## src/rtl/aw_w_steer_pkg.sv

```systemverilog
// Shared definitions for the AW/W steering block: router state encodings,
// AW user-field width and the steering FSM state type.
package aw_w_steer_pkg;

    // Width of the AW user sideband carried from slave to master.
    localparam int PAWUSER_WIDTH = 4;

    // Router state as presented on routers_ps.
    typedef enum logic [2:0] {
        RP_REG_FLOW = 3'b000,
        RP_BLOCKED  = 3'b001,
        RP_MERGE    = 3'b010,
        RP_IDLE     = 3'b111
    } routers_ps_e;

    // Steering FSM states.
    typedef enum logic [1:0] {
        ST_IDLE = 2'd0,
        ST_AW   = 2'd1,
        ST_DATA = 2'd2
    } steer_state_e;

    // Only the two routable states may open a new burst.
    function automatic logic accepts_aw(input logic [2:0] ps);
        return (ps == RP_REG_FLOW) || (ps == RP_MERGE);
    endfunction

endpackage

```

## src/rtl/aw_w_steer.sv

```systemverilog
// AW/W steering block. Accepts one AXI write burst at a time and routes it
// either to the master AW/W channels (REG_FLOW) or to the proc memory write
// port (MERGE). The route is sampled once at AW acceptance and held for the
// whole burst.
// Optional feature: define STEER_LEN_CHECK_EN to add a beat counter and a
// sticky len_err flag; otherwise len_err is tied low and bursts terminate on
// s_wlast alone.
module aw_w_steer
    import aw_w_steer_pkg::*;
#(
    parameter int ADDR_W = 32,
    parameter int DATA_W = 64
) (
    input  logic                     clk,
    input  logic                     rst_n,
    input  logic [2:0]               routers_ps,
    // Slave AW
    input  logic                     s_awvalid,
    output logic                     s_awready,
    input  logic [ADDR_W-1:0]        s_awaddr,
    input  logic [7:0]               s_awlen,
    input  logic [PAWUSER_WIDTH-1:0] s_awuser,
    // Slave W
    input  logic                     s_wvalid,
    output logic                     s_wready,
    input  logic [DATA_W-1:0]        s_wdata,
    input  logic                     s_wlast,
    // Master AW
    output logic                     m_awvalid,
    input  logic                     m_awready,
    output logic [ADDR_W-1:0]        m_awaddr,
    output logic [7:0]               m_awlen,
    output logic [PAWUSER_WIDTH-1:0] m_awuser,
    // Master W
    output logic                     m_wvalid,
    input  logic                     m_wready,
    output logic [DATA_W-1:0]        m_wdata,
    output logic                     m_wlast,
    // Proc memory write port
    input  logic                     proc_full,
    output logic                     proc_wr_en,
    output logic [DATA_W-1:0]        proc_wdata,
    output logic                     proc_last,
    // Status
    output logic                     busy,
    output logic                     len_err
);

    steer_state_e              state_q;
    steer_state_e              state_d;

    // Latched AW payload and route (1 = MERGE, 0 = REG_FLOW).
    logic [ADDR_W-1:0]         addr_q;
    logic [7:0]                len_q;
    logic [PAWUSER_WIDTH-1:0]  user_q;
    logic                      route_q;

    logic                      aw_hs;
    logic                      w_hs;

    assign aw_hs = s_awvalid & s_awready;
    assign w_hs  = s_wvalid & s_wready;

    // FSM state register.
    // NOTE: sequential state uses non-blocking assignments so every flop
    // samples the pre-edge value of its inputs regardless of block order.
    always_ff @(posedge clk or negedge rst_n) begin
        if (!rst_n) begin
            state_q <= ST_IDLE;
        end else begin
            state_q <= state_d;
        end
    end

    // AW payload and route capture on the AW handshake; held for the burst.
    always_ff @(posedge clk or negedge rst_n) begin
        if (!rst_n) begin
            addr_q  <= '0;
            len_q   <= '0;
            user_q  <= '0;
            route_q <= 1'b0;
        end else if (aw_hs) begin
            addr_q  <= s_awaddr;
            len_q   <= s_awlen;
            user_q  <= s_awuser;
            route_q <= (routers_ps == RP_MERGE);
        end
    end

    // Next-state and handshake/steering outputs.
    // NOTE: every output and state_d gets a default first so no path through
    // the case leaves a variable unassigned (which would infer a latch).
    always_comb begin
        state_d    = state_q;
        s_awready  = 1'b0;
        m_awvalid  = 1'b0;
        s_wready   = 1'b0;
        m_wvalid   = 1'b0;
        m_wdata    = '0;
        m_wlast    = 1'b0;
        proc_wr_en = 1'b0;
        proc_wdata = '0;
        proc_last  = 1'b0;

        case (state_q)
            ST_IDLE: begin
                // rst_n gating keeps s_awready low while reset is asserted,
                // even if routers_ps already allows a new burst.
                s_awready = rst_n & accepts_aw(routers_ps);
                if (s_awvalid && s_awready) begin
                    state_d = (routers_ps == RP_MERGE) ? ST_DATA : ST_AW;
                end
            end

            ST_AW: begin
                m_awvalid = 1'b1;
                if (m_awready) begin
                    state_d = ST_DATA;
                end
            end

            ST_DATA: begin
                if (route_q) begin
                    // MERGE: proc port back-pressure via proc_full.
                    s_wready   = ~proc_full;
                    proc_wr_en = s_wvalid & ~proc_full;
                    proc_wdata = s_wdata;
                    proc_last  = s_wlast;
                end else begin
                    // REG_FLOW: zero-latency pass-through to master W.
                    m_wvalid = s_wvalid;
                    s_wready = m_wready;
                    m_wdata  = s_wdata;
                    m_wlast  = s_wlast;
                end
                // Leaving through ST_IDLE guarantees an idle cycle between
                // bursts, since s_awready is only raised in ST_IDLE.
                if (s_wvalid && s_wready && s_wlast) begin
                    state_d = ST_IDLE;
                end
            end

            default: begin
                state_d = ST_IDLE;
            end
        endcase
    end

    assign m_awaddr = addr_q;
    assign m_awlen  = len_q;
    assign m_awuser = user_q;
    assign busy     = (state_q != ST_IDLE);

`ifdef STEER_LEN_CHECK_EN
    logic [7:0] beat_cnt_q;
    logic       len_err_q;

    // Beat counter: cleared on each AW acceptance, advanced per accepted beat.
    always_ff @(posedge clk or negedge rst_n) begin
        if (!rst_n) begin
            beat_cnt_q <= '0;
        end else if (aw_hs) begin
            beat_cnt_q <= '0;
        end else if (state_q == ST_DATA && w_hs) begin
            beat_cnt_q <= beat_cnt_q + 8'd1;
        end
    end

    // Sticky length flag: beat index len must be exactly the beat with s_wlast.
    always_ff @(posedge clk or negedge rst_n) begin
        if (!rst_n) begin
            len_err_q <= 1'b0;
        end else if (state_q == ST_DATA && w_hs && (s_wlast != (beat_cnt_q == len_q))) begin
            len_err_q <= 1'b1;
        end
    end

    assign len_err = len_err_q;
`else
    assign len_err = 1'b0;
`endif

endmodule

```

## config.mk

```make
export PLATFORM = ihp-sg13g2
export DESIGN_NAME = aw_w_steer
export DESIGN_NICKNAME = d
export VERILOG_FILES = /design/src/rtl/aw_w_steer_pkg.sv /design/src/rtl/aw_w_steer.sv
export SDC_FILE = /design/constraint.sdc
export NUM_CORES = 1
export LEC_CHECK = 0
export ABC_AREA = 1
export BUFFER_PORTS_ARGS = -buffer_cell sg13g2_buf_1
export CAP_MARGIN = 20
export CORE_UTILIZATION = 43
export CTS_CLUSTER_DIAMETER = 100
export DETAILED_ROUTE_END_ITERATION = 7
export PLACE_DENSITY_LB_ADDON = 0.12
export SLEW_MARGIN = 10
export SYNTH_ARGS = -nofsm -noshare
export SYNTH_HDL_FRONTEND = slang
export SYNTH_SLANG_ARGS = --single-unit
```

## constraint.sdc

```tcl
create_clock -name clk -period 2.6 [get_ports clk]
set_clock_uncertainty 0.05 [all_clocks]
set_input_delay 0.13 -clock clk [delete_from_list [all_inputs] [get_ports clk]]
set_output_delay 0.13 -clock clk [all_outputs]
set_load 0.05 [all_outputs]
```

# After elaboration in Yosys (flattened, before gate mapping)
# Cells that the tools add are included.
dict set report classes {
  eq_ne 6
  mux 22
  bitwise_logic 4
  reduce_logical 8
}
# op n
set ops {}
lappend ops {{2-to-1 mux 64 bit} 4}
lappend ops {{2-to-1 mux 1 bit} 13}
lappend ops {{2-to-1 mux 2 bit} 4}
lappend ops {{!= test 2 bit, second input constant} 3}
lappend ops {{one-hot mux 2 bit (3 select lines)} 1}
lappend ops {{bitwise AND 1 bit} 3}
lappend ops {{== test 3 x 2 -> 1 bit, second input constant} 1}
lappend ops {{logical AND 1 bit} 3}
lappend ops {{logical NOT 3 bit} 1}
lappend ops {{AND reduction 3 bit} 1}
lappend ops {{== test 2 x 1 -> 1 bit, second input constant} 1}
lappend ops {{== test 2 bit, second input constant} 1}
lappend ops {{logical NOT 2 bit} 1}
lappend ops {{nonzero test 2 bit} 1}
lappend ops {{logical OR 1 bit} 1}
lappend ops {{inverter 1 bit} 1}
dict set report totals {
  ff_bits 47
  inputBits 119
  out_inout_bits 181
  elab_cells 45
}

# Logic depth before layout (Yosys ltp)
# Gate-level depths: netlist of run 1.
dict set report depth {
  depth_word 7
  depth_mapped 7
  ltp_nobuf 6
}

# Least setup slack after synthesis of run 1
# OpenSTA, ideal clock, no wires.
dict set report synth_path {
  kind {register to output}
  from {reg state_q[1]}
  to {out proc_wr_en}
  arrival_time_ns 0.927
  t_required_ns 2.420
  path_slack_ns 1.493
  stages_incl_launch_ff 3
  n_path_buf 0
  path_cell_list {dfrbpq_1 -> inv_2 -> nor4_1}
}
dict set report synth_via {
  elab_chain_cells 2
}
# item line_no
set synth_lines {}
lappend synth_lines {{from (decl)} aw_w_steer.sv:49} ;# steer_state_e state_q;
lappend synth_lines {{from (signal assigned)} aw_w_steer.sv:71} ;# state_q <= state_d;
lappend synth_lines {{== test 2 bit} aw_w_steer.sv:105} ;# case (state_q)
lappend synth_lines {{2-to-1 mux 1 bit} aw_w_steer.sv:105}
lappend synth_lines {{to (decl)} aw_w_steer.sv:41} ;# output logic proc_wr_en,
# No other way between the ends.

# Worst setup path after layout of run 1
dict set report layout_path {
  from {reg state_q[1]}
  to {out m_wdata[7]}
}
dict set report layout_via {
  elab_chain_cells 2
}
# item line_no
set layout_lines {}
lappend layout_lines {{== test 2 bit} aw_w_steer.sv:105}
lappend layout_lines {{2-to-1 mux 64 bit} aw_w_steer.sv:105}
lappend layout_lines {{to (decl)} aw_w_steer.sv:37} ;# output logic [DATA_W-1:0] m_wdata,
# No other way between the ends.

==> results of run 1 <==
==> through the flow <==
stage	utilization [%]	worst slack, ps	hold WS (ps)	total power [mW]	cell area, sq um
2_1_floorplan	-	1490	177	2.71	5230
3_3_place_gp	62.6	1140	225	3.14	7290
3_5_place_dp	62.6	1080	230	3.16	7290
4_1_cts	63.8	804	0.588	3.44	7420
5_1_grt	65.2	656	0.791	3.59	7590
6_report	65.2	848	11.4	3.43	7590
==> worst reg2reg max path, stage by stage (launching register included) <==
cell and delay, ps:
dfrbpq_1 220, nor2_2 100, nand3_1 250, buf_1 190, buf_1 140, buf_1 150
o21ai_1 110
==> synthesized netlist by cell type <==
library cell / instances
buf_4: 7
buf_8: 9
inv_1: 116
and2_1: 2
nor2_2: 2
inv_2: 1
nand2b_1: 1
buf_1: 4
nor2_1: 133
o21ai_1: 48
nor2b_1: 1
nand3_1: 3
dfrbpq_1: 47
tielo: 1
nor3_1: 1
a21oi_1: 1
nor3_2: 1
nand2_1: 50
nor4_1: 1
buf_2: 5
==> final cells by class <==
| cell class | count | area (sq um) |
|---|---|---|
| repair buffers | 347 | 2610 |
| inverters | 117 | 639 |
| clock buffers | 9 | 131 |
| clock inverters | 1 | 5.44 |
| tie cells | 1 | 7.26 |
| flip-flops and latches | 47 | 2300 |
| multi-input cells | 244 | 1890 |
| fillers | 632 | 4050 |
==> state kept, by name, indices dropped and copies added, names as in the netlist <==
signal	cells
route_q	1
m_awlen	8
m_awaddr	32
m_awuser	4
state_q	2
==> power groups by stage <==
| stage | Combinational (mW) | Sequential [mW] | Clock, mW |
|---|---|---|---|
| after CTS | 1.68 | 1.47 | 0.291 |
| final | 1.68 | 1.46 | 0.285 |
| after global placement | 1.67 | 1.47 | 0 |
| after floorplan | 0.809 | 1.90 | 0 |
| after global routing | 1.79 | 1.49 | 0.318 |
| after detailed placement | 1.68 | 1.48 | 0 |
==> logic make-up after synthesis <==
kind of cell    share of synthesized area [%]
compound gates                           8.50
other cells                             0.139
flops                                    44.0
buf+inv                                  19.6
simple gates                             27.7
==> metal layers <==
metal	vias up	track usage (%)	routed length, um
Metal5	-	0	0
Metal4	0	0.262	801
Metal3	94	18.2	8300
Metal1	1933	-	-
Metal2	1595	28.3	8750
==> worst paths after layout <==
| path | end | slack, ps | cells past startpoint |
|---|---|---|---|
| worst max-delay path | m_wdata[7] | 850 | 8 |
| worst min-delay path | m_awaddr[13] | 10 | 3 |
| worst max register to register | m_awaddr[30] | 1250 | 6 |
| worst min register to register | m_awaddr[7] | 240 | 2 |
| max in group asynchronous | m_awaddr[30] | 1660 | 4 |
| min in group asynchronous | m_awaddr[27] | 120 | 1 |
==> timing repair <==
item | CTS | global route
gates resized for setup | 0 | 0
endpoints found under the hold margin | 0 | 10
hold buffers | 0 | 10
==> impl_metrics.ini, run 1 <==
[setup_path]
rr_startpoint = state_q[0]
worstSetupPathType = flop to primary output
crit_path_start = state_q[1]
cpPeakStageDelay_ps = 220
worst_path_max_delay_cell = dfrbpq_1
crit_path_end_kind = primary output
worstPathArrival_ps = 1570
crit_top_cell = buf_1
path_max_fanout = 8
required_ps = 2420
path_cells = inv_2 -> nor2_2 -> nand2_1 -> buf_1 -> buf_1 -> buf_1 -> nor2_1 -> buf_1
critical_path.top_delay_family = buffers and inverters
critical_path_buf_inv_count = 5
critPathLaunchType = flop

[route]
wl_mm = 17.8
vias_per_cell = 4.73
dr_total_vias = 3622
dr.pass1.iters = 4
drc = 0
routedWlPerCell_um = 23.3
drt_iter0_drc = 168
ant_nets = 0

[floorplanning]
rows = 28
pin_count = 300
initial_core_util_pct = 45.0
die_y_um = 145
core_sq_um = 11600
num_tap_cells = 0
die-width_um = 145
design.die.area_sq_um = 21100

[placed_design]
port-buffer-count = 298
dp_cells = 746
globalplace.congestion = 0.698
dp_hpwl_mm = 15.7

[sta]
period_share_pct = 67.4
rsz0062_at_grt = no
setup_viol = 0
setup_tns_ps = 0
hold_violations = 0
relSlewSlack_pct = 89.5
clock.fmax_mhz = 571
tightest_slew_ps = 263
drv_fanout = 0
slew_viol_final = 0
min_period_ps = 1750

[power]
powerDensity_nw_per_um2 = 452
switching_power_mw = 1.60
vdd_drop_max_uv = 5780
pwr-share-comb_pct = 49.0
leakagePower_nw = 290
p_seq_share_pct = 42.7
clkPwrFrac_pct = 8.3
p_int_mw = 1.83
netSwitchingFraction_pct = 46.6

[layout]
nets = 886
insertedDiodeCount = 0
area_delta_synth_final_pct = 45.1
drive_above_1_share_pct = 1.70
layout_commonest_cell = buf_1
finalNonFillerCells = 766
final_cell_mix = buf_1 (337), nor2_1 (133), inv_1 (117)

[clock_network]
htree_levels = 3
cts_buffers = 9
path_clk_slew_ps = 50
cts-root-buf = buf_4
cts_sinks = 47
cts_buffer_depth = 2
clk_latency_ps = 230
cts_tree = built
cts_setup_buffers = 0

[min_path]
hold_start = s_awaddr[13]
hold_class = input port to flop

[global_route]
track_usage_pct = 11.4
antenna_found_initial = 0
grt_max_degree = 9
grt_pass1_wl_mm = 26.4
grt_overflow = 0
grt_pass1_vias = 3651

[synth]
seq_area_frac_synth_pct = 44.0
ys_types = 20
ys_warn_count = 1
yosys.area.top_type_share_pct = 44.0
ys_ff_latch = 47
netlist_area_sq_um = 5230
synthCells = 434
synthTopCellsByArea = dfrbpq_1 (44%), nor2_1 (18%), inv_1 (12%)
synth_nets = 553
synth_top_area_cell = dfrbpq_1
synth_area_per_cell_sq_um = 12.1

[job]
maxCapViolations = 0

[status]
status = finished clean
No activity file was read; power rests on OpenSTA's default activity.
==> run 2: changes to the inputs <==
--- a/config.mk
+++ b/config.mk
@@ -8,7 +8,7 @@
 export ABC_AREA = 1
 export BUFFER_PORTS_ARGS = -buffer_cell sg13g2_buf_1
 export CAP_MARGIN = 20
-export CORE_UTILIZATION = 43
+export CORE_UTILIZATION = 40
 export CTS_CLUSTER_DIAMETER = 100
 export DETAILED_ROUTE_END_ITERATION = 7
 export PLACE_DENSITY_LB_ADDON = 0.12
==> constraint.sdc (replaced) <==
create_clock -name clk -period 1.8 [get_ports clk]
set_clock_uncertainty 0.05 [all_clocks]
set_input_delay 0.09 -clock clk [delete_from_list [all_inputs] [get_ports clk]]
set_output_delay 0.09 -clock clk [all_outputs]
set_load 0.05 [all_outputs]
==> impl_metrics.ini, run 2 (synthesized netlist as in run 1, its figures left out) <==
[global_route]
antenna_found_initial = 0
grt_overflow = 0
grt_pass1_vias = 3812
grt_max_degree = 9
track_usage_pct = 11.6
grt_pass1_wl_mm = 28.2

[route]
drc = 0
drt_iter0_drc = 153
dr.pass1.iters = 5
dr_total_vias = 3820
routedWlPerCell_um = 24.0
vias_per_cell = 4.74
ant_nets = 0
wl_mm = 19.4

[clock_network]
path_clk_slew_ps = 40
cts_sinks = 47
cts_setup_buffers = 0
cts-root-buf = buf_4
cts_buffer_depth = 2
htree_levels = 3
clk_latency_ps = 220
cts_tree = built
cts_buffers = 9

[status]
status = finished clean

[sta]
hold_violations = 0
slew_viol_final = 0
relSlewSlack_pct = 89.3
tightest_slew_ps = 268
rsz0062_at_grt = no
period_share_pct = 88.4
setup_tns_ps = 0
setup_viol = 0
min_period_ps = 1590
clock.fmax_mhz = 629
layout_setup_ws_ps = 209
drv_fanout = 0

[layout]
area_delta_synth_final_pct = 56.9
final_cell_mix = buf_1 (342), nor2_1 (133), inv_1 (117)
drive_above_1_share_pct = 1.86
insertedDiodeCount = 0
layout_commonest_cell = buf_1
largest_reg_flops = 32
nets = 926

[floorplanning]
die-width_um = 149
design.die.area_sq_um = 22300
core_sq_um = 12500
num_tap_cells = 0
rows = 29
initial_core_util_pct = 41.9
pin_count = 300
die_y_um = 149

[placed_design]
globalplace.congestion = 0.695
dp_hpwl_mm = 16.3
port-buffer-count = 298
pre_cts_ws_ps = 364

[setup_path]
worstPathArrival_ps = 1450
required_ps = 1660
path_max_fanout = 8
critPathLaunchType = flop
worstSetupPathType = flop to primary output
crit_path_end_kind = primary output
crit_path_start = state_q[1]
rrSetupSlack_ps = 540
rr_startpoint = state_q[0]

[power]
vdd_drop_max_uv = 9360
powerDensity_nw_per_um2 = 613
leakagePower_nw = 313

[min_path]
hold_start = m_awready
hold_class = input port to flop

[job]
maxCapViolations = 0
run 2: metrics by stage:
stage | hold WS, ps | util, % | instance area (sq um) | std cells | power, mW
finish | 44.5 | 65.8 | 8210 | 806 | 5.03
global route | 35.2 | 65.8 | 8210 | 806 | 5.27
CTS | 34.2 | 65.8 | 8200 | 806 | 5.04
detailed placement | 210 | 58.9 | 7350 | 752 | 4.57
global placement | 209 | 58.9 | 7340 | 751 | 4.55
floorplan | 137 | - | 5230 | 434 | 3.92
run 2: final cells by class:
type                       instances  area (sq um)
fill                             675          4260
timing repair buffer             387          3220
sequential                        47          2300
multi-input combinational        244          1900
inverter                         117           639
clock buffer                       9           131
tie                                1          7.26
clock inverter                     1          5.44
run 2: power by group:
group / internal, mW / switching, mW
clock network: 0.186 / 0.221
logic: 0.539 / 1.98
registers: 1.97 / 0.141
total: 2.70 / 2.34
run 2: worst max-delay path, cell delays in order, from the launching register on:
cell	delay, ps
dfrbpq_1	220
inv_2	50
nor2_2	90
nand2_2	130
buf_1	170
buf_1	100
buf_1	130
nor2_1	100
buf_1	230
run 2: worst paths after layout:
check                              endpoint  depth (start not counted)
worst max-delay path             m_wdata[2]                          8
worst min-delay path             state_q[0]                          3
worst max register to register   m_awlen[4]                          5
worst min register to register  m_awaddr[7]                          2
max in group asynchronous        m_awlen[5]                          4
min in group asynchronous           route_q                          1
run 2: metal layers:
layer	vias up	share of wire, %	track usage, %	wire, um
Metal1	2017	-	-	-
Metal2	1704	55	29.7	10600
Metal3	99	42	17.8	8190
Metal4	0	3.1	0.166	595
Metal5	-	0	0	0
run 2: what timing repair did:
action | 4_1_cts | 5_1_grt
endpoints found under the hold margin | 44 | 0
resized for setup | 0 | 1
setup endpoints to repair | 0 | 5
hold buffers | 44 | 0
==> run 3: changes to the inputs <==
--- a/config.mk
+++ b/config.mk
@@ -11,6 +11,7 @@
 export CORE_UTILIZATION = 40
 export CTS_CLUSTER_DIAMETER = 100
 export DETAILED_ROUTE_END_ITERATION = 7
+export HOLD_SLACK_MARGIN = 0.12
 export PLACE_DENSITY_LB_ADDON = 0.12
 export SLEW_MARGIN = 10
 export SYNTH_ARGS = -nofsm -noshare
==> impl_metrics.ini, run 3 (synthesized netlist as in run 1, its figures left out) <==
[route]
wl_mm = 19.6
drc = 0
dr.pass1.iters = 4
vias_per_cell = 4.75
routedWlPerCell_um = 24.1
drt_iter0_drc = 174
ant_nets = 0
dr_total_vias = 3864

[floorplanning]
design.die.area_sq_um = 22300
die_y_um = 149
pin_count = 300
core_sq_um = 12500
num_tap_cells = 0
initial_core_util_pct = 41.9
die-width_um = 149
rows = 29

[global_route]
grt_pass1_vias = 3862
track_usage_pct = 11.7
grt_overflow = 0
grt_max_degree = 9
grt_pass1_wl_mm = 28.6
antenna_found_initial = 0

[sta]
rsz0062_at_grt = no
relSlewSlack_pct = 89.3
tightest_slew_ps = 268
drv_fanout = 0
slew_viol_final = 0
setup_tns_ps = 0
period_share_pct = 88.3
clock.fmax_mhz = 629
setup_viol = 0
min_period_ps = 1590
hold_violations = 0

[setup_path]
crit_top_cell = buf_1
rr_startpoint = state_q[0]
rrSetupSlack_ps = 280
cp_num_cells = 8
path_max_fanout = 8
r2r_end = m_awaddr[19]
crit_path_end_kind = primary output
critical_path.top_delay_family = buffers and inverters
critical_path_buf_inv_count = 5
worst_path_max_delay_cell = buf_1
critPathLaunchType = flop
rr_worst_depth = 7
path_cells = inv_2 -> nor2_2 -> nand2_2 -> buf_1 -> buf_1 -> buf_1 -> nor2_1 -> buf_1
worstPathArrival_ps = 1450
worstSetupPathType = flop to primary output
required_ps = 1660
cpPeakStageDelay_ps = 230

[job]
maxCapViolations = 0

[layout]
area_delta_synth_final_pct = 59.4
finalNonFillerCells = 814
multiInputGateArea_sq_um = 1900
nets = 934
final_cell_mix = buf_1 (342), nor2_1 (133), inv_1 (117)
largest_reg_flops = 32
drive_above_1_share_pct = 1.84
fin_util_pct = 66.9
register_area_sq_um = 2300
fillers = 673
insertedDiodeCount = 0
layout_commonest_cell = buf_1

[placed_design]
dp_cells = 752
globalplace.congestion = 0.695
dp_hpwl_mm = 16.3
port-buffer-count = 298

[power]
vdd_drop_max_uv = 9460
powerDensity_nw_per_um2 = 608
total_power_mw = 5.07
leakagePower_nw = 307

[clock_network]
cts_sinks = 47
clk_latency_ps = 220
cts_buffer_depth = 2
cts_buffers = 9
cts_tree = built
cts-root-buf = buf_4
path_clk_slew_ps = 50
htree_levels = 3

[status]
status = finished clean

[min_path]
hold_class = input port to async pin
[run 3: worst max path at each step]
stage	start	to	slack (ps)
after global routing	state_q[1]	m_wdata[0]	70
after floorplan	state_q[1]	proc_wr_en	730
final	state_q[1]	m_wdata[2]	210
after global placement	rst_n	m_awuser[0]	530
after CTS	state_q[1]	m_wdata[40]	110
after detailed placement	state_q[1]	m_wdata[40]	360
[run 3: area by class of cell]
class,count,share of cell area [%]
flip-flops and latches,47,27.6
inverters,117,7.66
repair buffers,395,40.2
tie cells,1,0.0871
multi-input cells,244,22.8
clock buffers,9,1.57
clock inverters,1,0.0653
[run 3: timing repair]
item | CTS | global route
hold endpoints to repair | 47 | 0
setup endpoints to repair | 0 | 5
setup buffers | 0 | 0
gates resized for setup | 0 | 1
hold buffers | 52 | 0
[run 3: worst reg2reg max path, stage delays in order, from the launching register on]
cell and delay [ps]:
dfrbpq_1 230, nor2_2 110, nand3_1 250, buf_1 190, buf_1 110, nand2_1 40, o21ai_1 50, dlygate4sd3_1 380
[run 3: through the flow]
step / hold WS [ps] / setup slack [ps] / area [sq um]
floorplan: 137 / 733 / 5230
global placement: 209 / 528 / 7340
detailed placement: 210 / 364 / 7350
CTS: 131 / 107 / 8330
global route: 136 / 65.8 / 8340
finish: 131 / 211 / 8340
[run 3: power breakdown]
part	internal (mW)	switching (mW)
registers	1.97	0.141
clock network	0.186	0.221
logic	0.573	1.98
total	2.73	2.34
[run 3: per-layer routing]
metal   GRT usage [%]  routed length, um
Metal5              0                  0
Metal4          0.166                638
Metal3           17.9               8280
Metal2           30.1              10700
